$ cat src/rtl/ins_pkg.sv
// Shared constants and helpers for the ins bus sink.
package ins_pkg;

    localparam int INS_WIDTH_DEFAULT = 3;

    // Wide enough for any practical counter width (up to 63 bits).
    typedef logic [63:0] cnt_sat_t;

    function automatic int lvl_w(input int depth);
        return $clog2(depth) + 1;
    endfunction

    function automatic cnt_sat_t cnt_max(input int w);
        return (cnt_sat_t'(1) << w) - cnt_sat_t'(1);
    endfunction

endpackage

$ cat src/rtl/ins_sink_if.sv
// Valid/ready word channel; master drives data, slave drives ready.
interface ins_sink_if
    import ins_pkg::*;
#(
    parameter int WIDTH = INS_WIDTH_DEFAULT
);
    logic             valid;
    logic [WIDTH-1:0] data;
    logic             ready;

    modport master (output valid, output data, input ready);
    modport slave  (input valid, input data, output ready);
endinterface

$ cat src/rtl/ins_sink_mem.sv
// Storage array for the sink FIFO: synchronous write, asynchronous read
// so the head word falls through with no extra cycle.
module ins_sink_mem #(
    parameter int WIDTH = 3,
    parameter int DEPTH = 4,
    localparam int AW   = $clog2(DEPTH)
) (
    input  logic             clk,
    input  logic             i_we,
    input  logic [AW-1:0]    i_waddr,
    input  logic [WIDTH-1:0] i_wdata,
    input  logic [AW-1:0]    i_raddr,
    output logic [WIDTH-1:0] o_rdata
);

    logic [WIDTH-1:0] r_mem [DEPTH];

    always_ff @(posedge clk) begin
        if (i_we) begin
            r_mem[i_waddr] <= i_wdata;
        end
    end

    assign o_rdata = r_mem[i_raddr];

endmodule

$ cat src/rtl/ins_sink.sv
// Receiving FIFO for the ins bus with occupancy and a saturating
// count of accepted words.
module ins_sink
    import ins_pkg::*;
#(
    parameter int WIDTH = INS_WIDTH_DEFAULT,
    parameter int DEPTH = 4,
    parameter int CNT_W = 16
) (
    input  logic                      clk,
    input  logic                      rst_n,
    ins_sink_if.slave                 i_ins,
    ins_sink_if.master                o_out,
    output logic [lvl_w(DEPTH)-1:0]   o_level,
    output logic [CNT_W-1:0]          o_xfer_cnt
);

    localparam int AW = $clog2(DEPTH);
    localparam int LW = lvl_w(DEPTH);
    localparam logic [CNT_W-1:0] CNT_MAX = CNT_W'(cnt_max(CNT_W));

    logic [AW-1:0]    r_wr_ptr;
    logic [AW-1:0]    r_rd_ptr;
    logic [LW-1:0]    r_level;
    logic [CNT_W-1:0] r_xfer_cnt;

    logic             w_ready;
    logic             w_valid;
    logic             w_push;
    logic             w_pop;
    logic [WIDTH-1:0] w_rdata;

    // Ready comes from registered level only, so a pop while full never
    // opens the input in the same cycle.
    assign w_ready = (r_level != LW'(DEPTH));
    assign w_valid = (r_level != '0);
    assign w_push  = i_ins.valid & w_ready;
    assign w_pop   = w_valid & o_out.ready;

    assign i_ins.ready = w_ready;
    assign o_out.valid = w_valid;
    assign o_out.data  = w_rdata;
    assign o_level     = r_level;
    assign o_xfer_cnt  = r_xfer_cnt;

    ins_sink_mem #(
        .WIDTH (WIDTH),
        .DEPTH (DEPTH)
    ) u_mem (
        .clk     (clk),
        .i_we    (w_push),
        .i_waddr (r_wr_ptr),
        .i_wdata (i_ins.data),
        .i_raddr (r_rd_ptr),
        .o_rdata (w_rdata)
    );

    always_ff @(posedge clk or negedge rst_n) begin
        if (!rst_n) begin
            r_wr_ptr   <= '0;
            r_rd_ptr   <= '0;
            r_level    <= '0;
            r_xfer_cnt <= '0;
        end else begin
            if (w_push) begin
                r_wr_ptr <= r_wr_ptr + AW'(1);
                if (r_xfer_cnt != CNT_MAX) begin
                    r_xfer_cnt <= r_xfer_cnt + CNT_W'(1);
                end
            end
            if (w_pop) begin
                r_rd_ptr <= r_rd_ptr + AW'(1);
            end
            case ({w_push, w_pop})
                2'b10:   r_level <= r_level + LW'(1);
                2'b01:   r_level <= r_level - LW'(1);
                default: r_level <= r_level;
            endcase
        end
    end

endmodule

$ cat src/flat_wrapper.sv
// flat-port wrapper written by rule: the top's interface ports become plain ports
module ins_sink_flat import ins_pkg::*;
#(
    parameter int WIDTH = INS_WIDTH_DEFAULT,
    parameter int DEPTH = 4,
    parameter int CNT_W = 16
)
  (clk, rst_n, o_level, o_xfer_cnt, i_ins_valid, i_ins_data, i_ins_ready, o_out_valid, o_out_data, o_out_ready);
  ins_sink_if #(.WIDTH(WIDTH)) i_ins_i ();
  ins_sink_if #(.WIDTH(WIDTH)) o_out_i ();
  input  logic clk;
  input  logic rst_n;
  output logic [lvl_w(DEPTH)-1:0] o_level;
  output logic [CNT_W-1:0] o_xfer_cnt;
  input wire logic [$bits(i_ins_i.valid)-1:0] i_ins_valid;
  input wire logic [$bits(i_ins_i.data)-1:0] i_ins_data;
  output wire logic [$bits(i_ins_i.ready)-1:0] i_ins_ready;
  output wire logic [$bits(o_out_i.valid)-1:0] o_out_valid;
  output wire logic [$bits(o_out_i.data)-1:0] o_out_data;
  input wire logic [$bits(o_out_i.ready)-1:0] o_out_ready;
  assign i_ins_i.valid = i_ins_valid;
  assign i_ins_i.data = i_ins_data;
  assign i_ins_ready = i_ins_i.ready;
  assign o_out_valid = o_out_i.valid;
  assign o_out_data = o_out_i.data;
  assign o_out_i.ready = o_out_ready;
  ins_sink #(.WIDTH(WIDTH), .DEPTH(DEPTH), .CNT_W(CNT_W)) u_core (.clk(clk), .rst_n(rst_n), .i_ins(i_ins_i), .o_out(o_out_i), .o_level(o_level), .o_xfer_cnt(o_xfer_cnt));
endmodule
$ cat config.mk
export PLATFORM = ihp-sg13g2
export DESIGN_NAME = ins_sink_flat
export DESIGN_NICKNAME = d
export VERILOG_FILES = /design/src/rtl/ins_pkg.sv /design/src/rtl/ins_sink_if.sv /design/src/rtl/ins_sink_mem.sv /design/src/rtl/ins_sink.sv /design/src/flat_wrapper.sv
export SDC_FILE = /design/constraint.sdc
export NUM_CORES = 1
export LEC_CHECK = 0
export BUFFER_PORTS_ARGS = -buffer_cell sg13g2_buf_4
export CAP_MARGIN = 20
export CORE_ASPECT_RATIO = 1.75
export CORE_UTILIZATION = 30
export CTS_BUF_LIST = sg13g2_buf_8
export CTS_CLUSTER_SIZE = 5
export DETAILED_ROUTE_END_ITERATION = 10
export GPL_ROUTABILITY_DRIVEN = 0
export HOLD_SLACK_MARGIN = 0.02
export PLACE_DENSITY = 0.47
export SYNTH_ARGS = -nofsm -noshare
export SYNTH_HDL_FRONTEND = slang
export SYNTH_HIERARCHICAL = 1
export SYNTH_SLANG_ARGS = --single-unit
$ cat constraint.sdc
create_clock -name clk -period 1.25 [get_ports clk]
set_input_delay 0.0625 -clock clk [delete_from_list [all_inputs] [get_ports clk]]
set_output_delay 0.0625 -clock clk [all_outputs]
set_load 0.02 [all_outputs]
; Word level (Yosys, flattened, before mapping)
; Memory sizes are Yosys's and may differ from the RTL's.
; Cells that the tools add are included.
[totals]
word_cells = 22
romBits = 0
n_memories = 1
in_bits = 7
latchBits = 0
reg_bits = 23
mem_bits_rw = 12
[classes]
multipliers = 0
div_mod_pow = 0
n_bitwise = 2
eq_ne = 4
mux = 3
reduce_logical = 3
addsub = 5
shifts = 0
n_lt_le_gt_ge = 0
[memory_table]
columns = memory, words, width, rd, rd_clocked_by_memory_dff, write_ports, line
row1 = u_core.u_mem.r_mem, 4, 3, 1, 0, 1, ins_sink_mem.sv:16  ; logic [WIDTH-1:0] r_mem [DEPTH];
[ops]
columns = op, n
row1 = "16-bit by 1-bit adder with 16-bit output, second input constant", 1
row2 = "16-bit != test, second input constant", 1
row3 = 3-bit case mux with 2 select lines, 1
row4 = "2-bit by 1-bit adder with 2-bit output, second input constant", 2
row5 = "3-bit by 1-bit adder with 3-bit output, second input constant", 1
row6 = "3-bit != test, second input constant", 1
row7 = 3-bit nonzero test, 1
row8 = "3-bit by 1-bit subtractor with 3-bit output, second input constant", 1
row9 = 1-bit bitwise AND, 2
row10 = "2-bit by 1-bit == test with 1-bit output, second input constant", 1
row11 = "2-bit == test, second input constant", 1
row12 = 1-bit 2-to-1 mux, 2
row13 = 2-bit AND reduction, 1
row14 = 2-bit nonzero test, 1

; Logic depth before layout (Yosys ltp)
; Gate-level depths: netlist of the first run.
[logic_depth]
ltp_word = 4
depth_mapped = 6
ltp_nobuf = 5

; By module
; Netlist of the first run, hierarchy kept.
[modules_own_cells]
columns = module, cells_per_inst, area_each_um2, instances, seq_area_each_um2
row1 = ins_sink, 114, 2064.7, 1, 1126.7
row2 = ins_sink_mem, 34, 999.7, 1, 587.9

; Worst setup path after synthesis of the first run
; OpenSTA, ideal clock, no wires.
[synth_path]
path_kind = register to register
startpoint = reg u_core.r_level[0] (netlist: u_core/o_level[0])
endpoint = mem u_core.u_mem.r_mem[0][0]
setup_slack_ns = 0.087
stages_incl_launch_ff = 7
arrival_time_ns = 1.041
cell_sequence = dfrbpq_1 buf_4 nor2_1 a21oi_2 inv_1 nor3_2 mux2_1
[synth_between]
elab_chain_len = 4
[synth_lines]
columns = item, line
row1 = "start, declared", ins_sink.sv:24  ; logic [LW-1:0] r_level;
row2 = "start signal, assigned", ins_sink.sv:75  ; 2'b10: r_level <= r_level + LW'(1);
row3 = "start signal, assigned", ins_sink.sv:76  ; 2'b01: r_level <= r_level - LW'(1);
row4 = "start signal, assigned", ins_sink.sv:77  ; default: r_level <= r_level;
row5 = 3-bit != test, ins_sink.sv:35  ; assign w_ready = (r_level != LW'(DEPTH));
row6 = 1-bit bitwise AND, ins_sink.sv:37  ; assign w_push = i_ins.valid & w_ready;
row7 = via u_core.w_push, ins_sink.sv:29  ; logic w_push;
row8 = 1-bit 2-to-1 mux, ins_sink_mem.sv:19  ; if (i_we) begin
row9 = 1-bit 2-to-1 mux (implied by the code), ins_sink_mem.sv:20  ; r_mem[i_waddr] <= i_wdata;
row10 = "end, declared", ins_sink_mem.sv:16
; The timed path passes the listed nets, and every way through them passes these cells.

; Final worst setup path of the first run
[layout_path]
startpoint = reg u_core.r_xfer_cnt[8] (netlist: u_core/o_xfer_cnt[8])
endpoint = reg u_core.r_xfer_cnt[3] (netlist: u_core/o_xfer_cnt[3])
[layout_between]
elab_chain_len = 2
[layout_lines]
columns = item, line
row1 = "start, declared", ins_sink.sv:25  ; logic [CNT_W-1:0] r_xfer_cnt;
row2 = "start signal, assigned", ins_sink.sv:68  ; r_xfer_cnt <= r_xfer_cnt + CNT_W'(1);
row3 = 16-bit != test, ins_sink.sv:67  ; if (r_xfer_cnt != CNT_MAX) begin
row4 = 2-bit AND reduction (no source line), -
; No other way between the ends.
; A chain may end at the register's enable or synchronous reset.

==> results of run 1 <==
cell families (layout without fill, tap and decap cells):
group | after synthesis | count (layout) | share of synthesized area [%]
multiplexers | 20 | 20 | 14.0
buffers and inverters | 11 | 69 | 2.61
flip-flops | 35 | 35 | 56.0
AND/OR/NAND/NOR | 51 | 51 | 15.9
XOR/XNOR | 10 | 10 | 4.74
AO/OA/AOI/OAI | 20 | 20 | 6.57
other | 1 | 12 | 0.237
power groups by stage:
| stage | clock network (W) | registers, W | logic [W] |
|---|---|---|---|
| after CTS | 0.000879 | 0.00242 | 0.00143 |
| after global routing | 0.000931 | 0.00247 | 0.00154 |
| after detailed placement | 0 | 0.00244 | 0.00142 |
| after global placement | 0 | 0.00241 | 0.00140 |
| after floorplan | 0 | 0.00248 | 0.000740 |
| final | 0.000853 | 0.00241 | 0.00141 |
Yosys cell counts:
library cell and count:
buf_2 1, and3_1 1, and2_1 3, a221oi_1 1, nand4_1 5, tiehi 1, and4_1 1, a21oi_1 13
a21oi_2 1, mux2_2 3, mux2_1 14, a22oi_1 1, nor2_1 6, nor2b_1 2, nand2b_1 3, buf_1 1
nand3_1 8, inv_1 7, nor3_1 6, xnor2_1 5, nor3_2 2, nand2_1 9, mux4_1 3, inv_4 1
xor2_1 5, nor4_1 4, dfrbpq_1 35, o21ai_1 2, nor4_2 1, a21o_1 2, buf_4 1
cell type report:
class	instances	share of cell area [%]
sequential	35	43.7
multi-input combinational	101	32.5
timing repair buffer	47	14.3
clock buffer	9	5.41
tie	12	2.22
inverter	8	1.25
clock inverter	5	0.693
how the worst min path moves through the flow:
stage / start / endpoint / slack [ns] / depth (start not counted)
final: rst_n / u_core/o_xfer_cnt[8]$_DFFE_PN0P_ / 0.09 / 1
after CTS: rst_n / u_core/o_xfer_cnt[8]$_DFFE_PN0P_ / 0.08 / 1
after global routing: rst_n / u_core/o_xfer_cnt[8]$_DFFE_PN0P_ / 0.07 / 1
after global placement: rst_n / u_core/o_xfer_cnt[9]$_DFFE_PN0P_ / 0.27 / 1
after detailed placement: rst_n / u_core/o_xfer_cnt[9]$_DFFE_PN0P_ / 0.27 / 1
after floorplan: rst_n / u_core/o_level[0]$_DFFE_PN0P_ / 0.16 / 0
per-layer routing:
layer / GRT usage, % / share of wire, % / routed length, um
Metal2: 13.3 / 61 / 3540
Metal3: 6.15 / 36 / 2110
Metal5: 0 / 0 / 0
Metal4: 0 / 2.3 / 131
sequential cells by signal, summed over array words and instances, names as in the netlist:
signal / cells
u_core/u_mem/r_mem: 12
u_core/o_level: 3
u_core/r_rd_ptr: 2
u_core/o_xfer_cnt: 16
u_core/r_wr_ptr: 2
metrics by stage:
step	instances	hold slack (ns)
5_1_grt	217	0.0737
4_1_cts	213	0.0834
3_3_place_gp	199	0.267
3_5_place_dp	199	0.268
6_report	217	0.0914
2_1_floorplan	159	0.160
worst register-to-register path: stages (launching register included):
cell and delay, ns:
dfrbpq_1 0.23, nand4_1 0.15, buf_2 0.13, nor4_2 0.18
buf_1 0.11, buf_1 0.09, nand2_1 0.07, a21oi_1 0.10
what timing repair did:
item	in CTS	in global routing
setup buffers	0	4
setup endpoints to repair	0	4
resized for setup	0	1
==> impl_metrics.yaml, run 1 <==
outcome:
  status: "completed"
layout:
  fillers: 634
  layout.area.seq_mm2: 0.00171
  diodes: 0
  syn2layout_area_growth_pct: 28.1
  final_common_cell: "dfrbpq_1"
  multi_input_area_mm2: 0.00127
  finish.utilization_pct: 39.1
  layout_common_cells: "dfrbpq_1 (35), buf_4 (30), buf_1 (16)"
  fin_area_mm2: 0.00392
  final_nets: 221
  drive_gt1_share_pct: 22.6
yosys:
  avgSynthCellArea_um2: 20.7
  synth.distinct_cells: 31
  synth_top_area_cell: "dfrbpq_1"
  synth-seq-cells: 35
  ys_top_cells_by_area: "dfrbpq_1 (56%), mux2_1 (8.3%), a21oi_1 (3.8%), mux4_1 (3.7%), nand3_1 (2.4%)"
  synth_top_area_share_pct: 56.0
  ys_warn_count: 5
  yosysSeqAreaShare_pct: 56.0
  synth.cell_area_mm2: 0.00306
  synth_cells: 148
grt:
  first_global_vias: 1319
  overflow: 0
  grt_pass1_wl_mm: 9.02
  grtUsageTotal_pct: 4.63
  antenna_found_initial: 0
  grt_max_degree: 9
clock_tree:
  cts_root_buffer: "buf_8"
  cts_hold_buf: 0
  tritoncts: "done"
  clock_latency_ns: 0.17
  cts_buffers: 9
  cts_num_sinks: 35
  clkTransAtPathRegs_ns: 0.03
  h-tree-depth: 3
  cts.path.max_buffers: 2
placed_design:
  port_buffers: 30
  pre_cts_ws_ns: 0.0826
  hpwl_mm: 4.54
  dpl_cell_area_mm2: 0.00364
power_and_ir_drop:
  vdd.ir_drop.worst_mv: 9.69
  combPwrFrac_pct: 30.1
  sequentialPowerShare_pct: 51.6
  p_per_area_mw_per_mm2: 1190
  clock_power_share_pct: 18.2
  p_sw_w: 0.00123
  p_int_w: 0.00344
  p_leak_nw: 404
  switching_share_pct: 26.4
  power_w: 0.00468
setup_path:
  criticalPathCategory: "reg -> reg"
  crit_top_cell: "buf_1"
  path_buf_inv: 3
  cpMaxStageDelayCell: "dfrbpq_1"
  startpoint_type: "flop"
  crit_path_start: "u_core/o_xfer_cnt[8]$_DFFE_PN0P_"
  path_depth: 7
  endpoint: "u_core/o_xfer_cnt[3]$_DFFE_PN0P_"
  r2r-end: "u_core/o_xfer_cnt[3]$_DFFE_PN0P_"
  ff2ff_setup_slack_ns: 0.06
  reg2reg_depth: 7
  critical-path-max-stage-delay_ns: 0.23
  cpLargestDelayFamily: "simple AND/OR/NAND/NOR gates"
  end_kind: "flop"
  r2r_start: "u_core/o_xfer_cnt[8]$_DFFE_PN0P_"
  crit_fanout: 5
  critPathArrivalTime_ns: 1.22
  cp.required_ns: 1.29
  worstPathCellList: "nand4_1 -> buf_2 -> nor4_2 -> buf_1 -> buf_1 -> nand2_1 -> a21oi_1"
sta:
  rsz0062_at_grt: "true"
  timing.final.crit_share_pct: 94.8
  maxSlewViolCount: 0
  post-route-min-period_ns: 1.19
  hold_viol: 0
  drv_fanout: 0
  worstMarginPinSlew_ns: 0.261
  tns_ns: 0
  worst_slack_ns: 0.0649
  skew_ns: 0.00331
  relSlewSlack_pct: 89.6
  setup_viol: 0
  max_freq_mhz: 844
floorplan:
  rows: 35
  die_w_um: 111
  num_tap_cells: 0
  ios: 31
  die-area_mm2: 0.0188
  initial_utilization_pct: 30.5
  core_mm2: 0.0100
  die_y_um: 169
drt:
  num_vias: 1300
  routed_wl_mm: 5.78
  firstDrtPassIters: 4
  drc: 0
  wl_per_cell_um: 26.6
  ant_nets: 0
  via_per_inst: 5.99
  dr.first_iter.drc_count: 74
job:
  maxCapViolCount: 0
hold_path:
  hold_path_class: "in -> async"
No activity file was read; power rests on OpenSTA's default activity.
==> run 2, diff against run 1 <==
PLACE_DENSITY = 0.49   (was 0.47)
clock period = 1 ns   (was 1.25 ns; I/O delays follow)
==> run 2 against run 1 <==
  * The flow now finishes with violations (setup timing)
  * Critical path depth shrank 1
  * Sequential share of layout area down 2.7 points
  * Total power is 30% higher
  * Final cell count is 14% higher
  * Non-clock buffer count up 28
  * Fmax up 9.4%
  * Setup slack lost 0.15 ns
  * Critical path type unchanged
==> impl_metrics.yaml, run 2 (synthesis results as in run 1) <==
outcome:
  status: "finished with violations"
  violations: "setup timing"
layout:
  syn2layout_area_growth_pct: 38.8
  drive_gt1_share_pct: 32.4
  final_cells: 247
  layout_common_cells: "buf_1 (39), buf_4 (31), dfrbpq_1 (19)"
  final_common_cell: "buf_1"
  finish.utilization_pct: 42.4
  final_nets: 249
  diodes: 0
  largest_reg_flops: 16
setup_path:
  path_buf_inv: 2
  crit_fanout: 4
  cp.required_ns: 1.05
  crit_top_cell: "nand4_1"
  r2r_start: "u_core/o_xfer_cnt[8]$_DFFE_PN0P_"
  cpMaxStageDelayCell: "dfrbpq_2"
  criticalPathCategory: "reg -> reg"
  reg2reg_depth: 6
  ff2ff_setup_slack_ns: -0.08
  critical-path-max-stage-delay_ns: 0.18
  r2r-end: "u_core/o_xfer_cnt[1]$_DFFE_PN0P_"
  end_kind: "flop"
  worstPathCellList: "nand4_1 -> buf_4 -> nor4_2 -> nand4_1 -> buf_1 -> a21oi_1"
  critPathArrivalTime_ns: 1.13
  cpLargestDelayFamily: "simple AND/OR/NAND/NOR gates"
  startpoint_type: "flop"
clock_tree:
  clock_latency_ns: 0.17
  cts_root_buffer: "buf_8"
  h-tree-depth: 3
  clkTransAtPathRegs_ns: 0.03
  cts_buffers: 9
  cts_num_sinks: 35
  tritoncts: "done"
  cts_hold_buf: 0
  cts.path.max_buffers: 2
sta:
  drv_fanout: 0
  rsz0062_at_grt: "true"
  skew_ns: 0.00318
  max_freq_mhz: 923
  hold_viol: 0
  maxSlewViolCount: 0
  timing.final.crit_share_pct: 108
  post-route-min-period_ns: 1.08
  setup_viol: 8
  tns_ns: -0.369
  relSlewSlack_pct: 90.2
  worstMarginPinSlew_ns: 0.246
  worst_slack_ns: -0.0832
  fin_hold_ws_ns: 0.0783
drt:
  routed_wl_mm: 6.22
  dr_wl_metal3_mm: 2.26
  via_per_inst: 5.74
  wl_per_cell_um: 25.2
  num_vias: 1419
  firstDrtPassIters: 4
  wl_metal2_mm: 3.88
  ant_nets: 0
  drc: 0
  dr.first_iter.drc_count: 68
  dr_wl_metal4_um: 79
power_and_ir_drop:
  sequentialPowerShare_pct: 49.4
  vdd.ir_drop.worst_mv: 11.5
  p_leak_nw: 387
  p_int_w: 0.00446
  switching_share_pct: 26.6
  combPwrFrac_pct: 32.7
  clock_power_share_pct: 17.9
  p_sw_w: 0.00161
  p_per_area_mw_per_mm2: 1430
hold_path:
  hold_path_class: "in -> async"
job:
  maxCapViolCount: 0
placed_design:
  hpwl_mm: 4.87
  pre_cts_ws_ns: -0.0205
  port_buffers: 30
  dpl.cell_count: 222
floorplan:
  die_w_um: 111
  ios: 31
  core_mm2: 0.0100
  num_tap_cells: 0
  die_y_um: 169
  initial_utilization_pct: 30.5
  rows: 35
  die-area_mm2: 0.0188
grt:
  first_global_vias: 1477
  grt_pass1_wl_mm: 9.73
  overflow: 0
  antenna_found_initial: 0
  grt_max_degree: 9
  grtUsageTotal_pct: 4.89
==> run 2: cell count changes in the layout (fill, tap and decap cells not counted), moves of 3 or more <==
cell      before  now
buf_2          1    4
dfrbpq_2       0   16
dfrbpq_1      35   19
buf_1         16   39
==> run 2: timing repair <==
item | CTS | global route
resized for setup | 2 | 9
endpoints found under the hold margin | 0 | 0
pin swaps | 1 | 8
setup buffers | 0 | 9
setup endpoints to repair | 10 | 15
==> run 2: worst max path at each step <==
stage                     slack (ns)  depth (start not counted)                           endpoint                               from
after detailed placement       -0.02                          4  u_core/o_xfer_cnt[10]$_DFFE_PN0P_   u_core/o_xfer_cnt[0]$_DFFE_PN0P_
final                          -0.08                          6   u_core/o_xfer_cnt[1]$_DFFE_PN0P_   u_core/o_xfer_cnt[8]$_DFFE_PN0P_
after global placement         0.002                          5   u_core/o_xfer_cnt[2]$_DFFE_PN0P_  u_core/o_xfer_cnt[10]$_DFFE_PN0P_
after CTS                      -0.02                          5   u_core/o_xfer_cnt[0]$_DFFE_PN0P_  u_core/o_xfer_cnt[10]$_DFFE_PN0P_
after floorplan                -0.06                          4   u_core/o_xfer_cnt[2]$_DFFE_PN0P_   u_core/o_xfer_cnt[9]$_DFFE_PN0P_
after global routing           -0.15                          6   u_core/o_xfer_cnt[1]$_DFFE_PN0P_   u_core/o_xfer_cnt[8]$_DFFE_PN0P_
==> run 2: power groups by stage <==
stage	clock network (W)	registers [W]	logic, W
global placement	0	0.00301	0.00189
CTS	0.00112	0.00301	0.00195
detailed placement	0	0.00303	0.00193
global route	0.00120	0.00306	0.00217
floorplan	0	0.00315	0.000969
finish	0.00109	0.00301	0.00199
==> run 2: layout make-up <==
cell class	count	area (um2)
timing repair buffer	75	793
clock inverter	7	38.1
tie	12	87.1
sequential	35	1740
clock buffer	9	212
fill	618	5780
inverter	8	50.8
multi-input combinational	101	1330
==> run 2: stage by stage <==
stage          instance area (um2)  total power, W
2_1_floorplan                 3220         0.00412
3_3_place_gp                  3880         0.00489
3_5_place_dp                  3880         0.00496
4_1_cts                       4140         0.00609
5_1_grt                       4250         0.00643
6_report                      4250         0.00608
==> run 2: per-layer routing <==
| layer | vias to the layer above | part of all wire [%] | GRT usage [%] |
|---|---|---|---|
| Metal5 | - | 0 | 0 |
| Metal3 | 11 | 36 | 6.58 |
| Metal2 | 663 | 62 | 13.9 |
| Metal4 | 0 | 1.3 | 0 |
| Metal1 | 745 | - | - |
==> run 3, diff against run 2 <==
CORE_ASPECT_RATIO = unset   (was 1.75)
CORE_UTILIZATION = 51   (was 30)
PLACE_DENSITY = 0.77   (was 0.49)
==> run 3 against run 2 <==
  * The run still ends with setup timing unresolved
  * Final area is essentially flat
  * Final cell count is 2.8% lower
  * Clock power about the same
  * Fmax is 0.81% higher
  * Count of clock-buffer cells in the layout stayed put
  * Clock skew shrank 0.0013 ns
  * Wire length decreased by 7.0%
  * Flip-flop and latch count did not move
  * Combinational power decreased by 2%
  * Sequential share of layout area about the same
  * First-iteration DRC count fell by 18%
  * Critical endpoint is now u_core/o_xfer_cnt[10]$_DFFE_PN0P_
  * Largest power group unchanged
==> impl_metrics.yaml, run 3 (synthesis results as in run 1) <==
floorplan:
  die_w_um: 113
  rows: 20
  die-area_mm2: 0.0127
  die_y_um: 113
  ios: 31
  initial_utilization_pct: 52.8
  num_tap_cells: 0
  core_mm2: 0.00581
sta:
  rsz0062_at_grt: "true"
  maxSlewViolCount: 0
  skew_ns: 0.00188
  timing.final.crit_share_pct: 107
  setup_viol: 15
  post-route-min-period_ns: 1.07
  drv_fanout: 0
  worst_slack_ns: -0.0746
  relSlewSlack_pct: 91.0
  max_freq_mhz: 931
  worstMarginPinSlew_ns: 0.225
  hold_viol: 0
  tns_ns: -0.706
clock_tree:
  tritoncts: "done"
  cts_root_buffer: "buf_8"
  clock_latency_ns: 0.17
  cts.path.max_buffers: 2
  h-tree-depth: 3
  cts_buffers: 9
  cts_num_sinks: 35
  clkTransAtPathRegs_ns: 0.03
placed_design:
  dpl.cell_count: 215
  hpwl_mm: 4.33
  port_buffers: 30
power_and_ir_drop:
  p_leak_nw: 131
  sequentialPowerShare_pct: 49.9
  p_per_area_mw_per_mm2: 1420
  switching_share_pct: 26.6
  combPwrFrac_pct: 32.2
  vdd.ir_drop.worst_mv: 10.5
  p_sw_w: 0.00161
  clock_power_share_pct: 17.8
  p_int_w: 0.00443
setup_path:
  r2r-end: "u_core/o_xfer_cnt[10]$_DFFE_PN0P_"
  end_kind: "flop"
  ff2ff_setup_slack_ns: -0.07
  crit_fanout: 4
  reg2reg_depth: 8
  r2r_start: "u_core/o_xfer_cnt[8]$_DFFE_PN0P_"
  critPathArrivalTime_ns: 1.12
  cp.required_ns: 1.04
  crit_path_start: "u_core/o_xfer_cnt[8]$_DFFE_PN0P_"
  startpoint_type: "flop"
  criticalPathCategory: "reg -> reg"
layout:
  final_cells: 240
  diodes: 0
  final_common_cell: "buf_4"
  largest_reg_flops: 16
  finish.utilization_pct: 73.3
  final_nets: 242
  layout_common_cells: "buf_4 (31), buf_1 (29), dfrbpq_1 (19)"
  drive_gt1_share_pct: 36.7
  syn2layout_area_growth_pct: 39.0
drt:
  dr_wl_metal4_um: 192
  ant_nets: 0
  drc: 0
  num_vias: 1394
  dr.first_iter.drc_count: 56
  wl_per_cell_um: 24.1
  routed_wl_mm: 5.79
  wl_metal2_mm: 3.44
  via_per_inst: 5.81
  firstDrtPassIters: 4
  dr_wl_metal3_mm: 2.15
hold_path:
  hold_path_class: "in -> async"
grt:
  grtUsageTotal_pct: 6.51
  first_global_vias: 1380
  grt_max_degree: 9
  grt_pass1_wl_mm: 8.81
  antenna_found_initial: 0
  overflow: 0
outcome:
  status: "finished with violations"
  violations: "setup timing"
job:
  maxCapViolCount: 0
==> run 3: worst max-delay path, stage by stage (launching register included) <==
cell	delay, ns
dfrbpq_2	0.18
nand4_1	0.13
buf_2	0.12
buf_2	0.09
buf_8	0.08
nor3_2	0.07
buf_2	0.13
nor4_2	0.05
xor2_1	0.11
==> run 3: stage by stage <==
stage                     total power, W  hold slack (ns)  cell area (um2)  setup WS, ns
after floorplan                  0.00412            0.147             3220       -0.0610
after CTS                        0.00601           0.0758             4110       -0.0559
final                            0.00604           0.0861             4260       -0.0746
after global placement           0.00480            0.256             3820       -0.0118
after detailed placement         0.00490            0.256             3820       -0.0919
after global routing             0.00634           0.0743             4260        -0.140
==> run 3: power groups by stage <==
stage,Clock (W),Sequential [W],Combinational (W)
floorplan,0,0.00315,0.000969
global placement,0,0.00301,0.00179
detailed placement,0,0.00305,0.00185
CTS,0.00109,0.00304,0.00188
global route,0.00117,0.00307,0.00210
finish,0.00108,0.00302,0.00195
==> run 3: layer usage <==
layer | share of wire (%) | GRT usage, % | up-vias
Metal1 | - | - | 730
Metal5 | 0.086 | 0 | -
Metal2 | 59 | 18.4 | 619
Metal3 | 37 | 8.67 | 43
Metal4 | 3.3 | 0.268 | 2
==> run 3: worst max path at each step <==
stage	endpoint	slack (ns)	cells after the start
floorplan	u_core/o_xfer_cnt[2]$_DFFE_PN0P_	-0.06	4
global route	u_core/o_xfer_cnt[10]$_DFFE_PN0P_	-0.14	8
detailed placement	u_core/o_xfer_cnt[1]$_DFFE_PN0P_	-0.09	5
global placement	u_core/o_xfer_cnt[2]$_DFFE_PN0P_	-0.01	5
CTS	u_core/o_xfer_cnt[2]$_DFFE_PN0P_	-0.06	6
finish	u_core/o_xfer_cnt[10]$_DFFE_PN0P_	-0.07	8
==> run 3: layout make-up <==
type | instances | area, um2
Clock inverter | 7 | 38.1
Sequential cell | 35 | 1740
Inverter | 8 | 50.8
Multi-Input combinational cell | 101 | 1360
Timing Repair Buffer | 68 | 762
Fill cell | 243 | 1550
Tie cell | 12 | 87.1
Clock buffer | 9 | 212
==> run 3: repair_timing <==
| item | in CTS | in global routing |
|---|---|---|
| resized for setup | 4 | 15 |
| setup buffers | 3 | 6 |
| hold buffers | 0 | 0 |
| pin swaps | 4 | 10 |
| setup endpoints to repair | 11 | 29 |
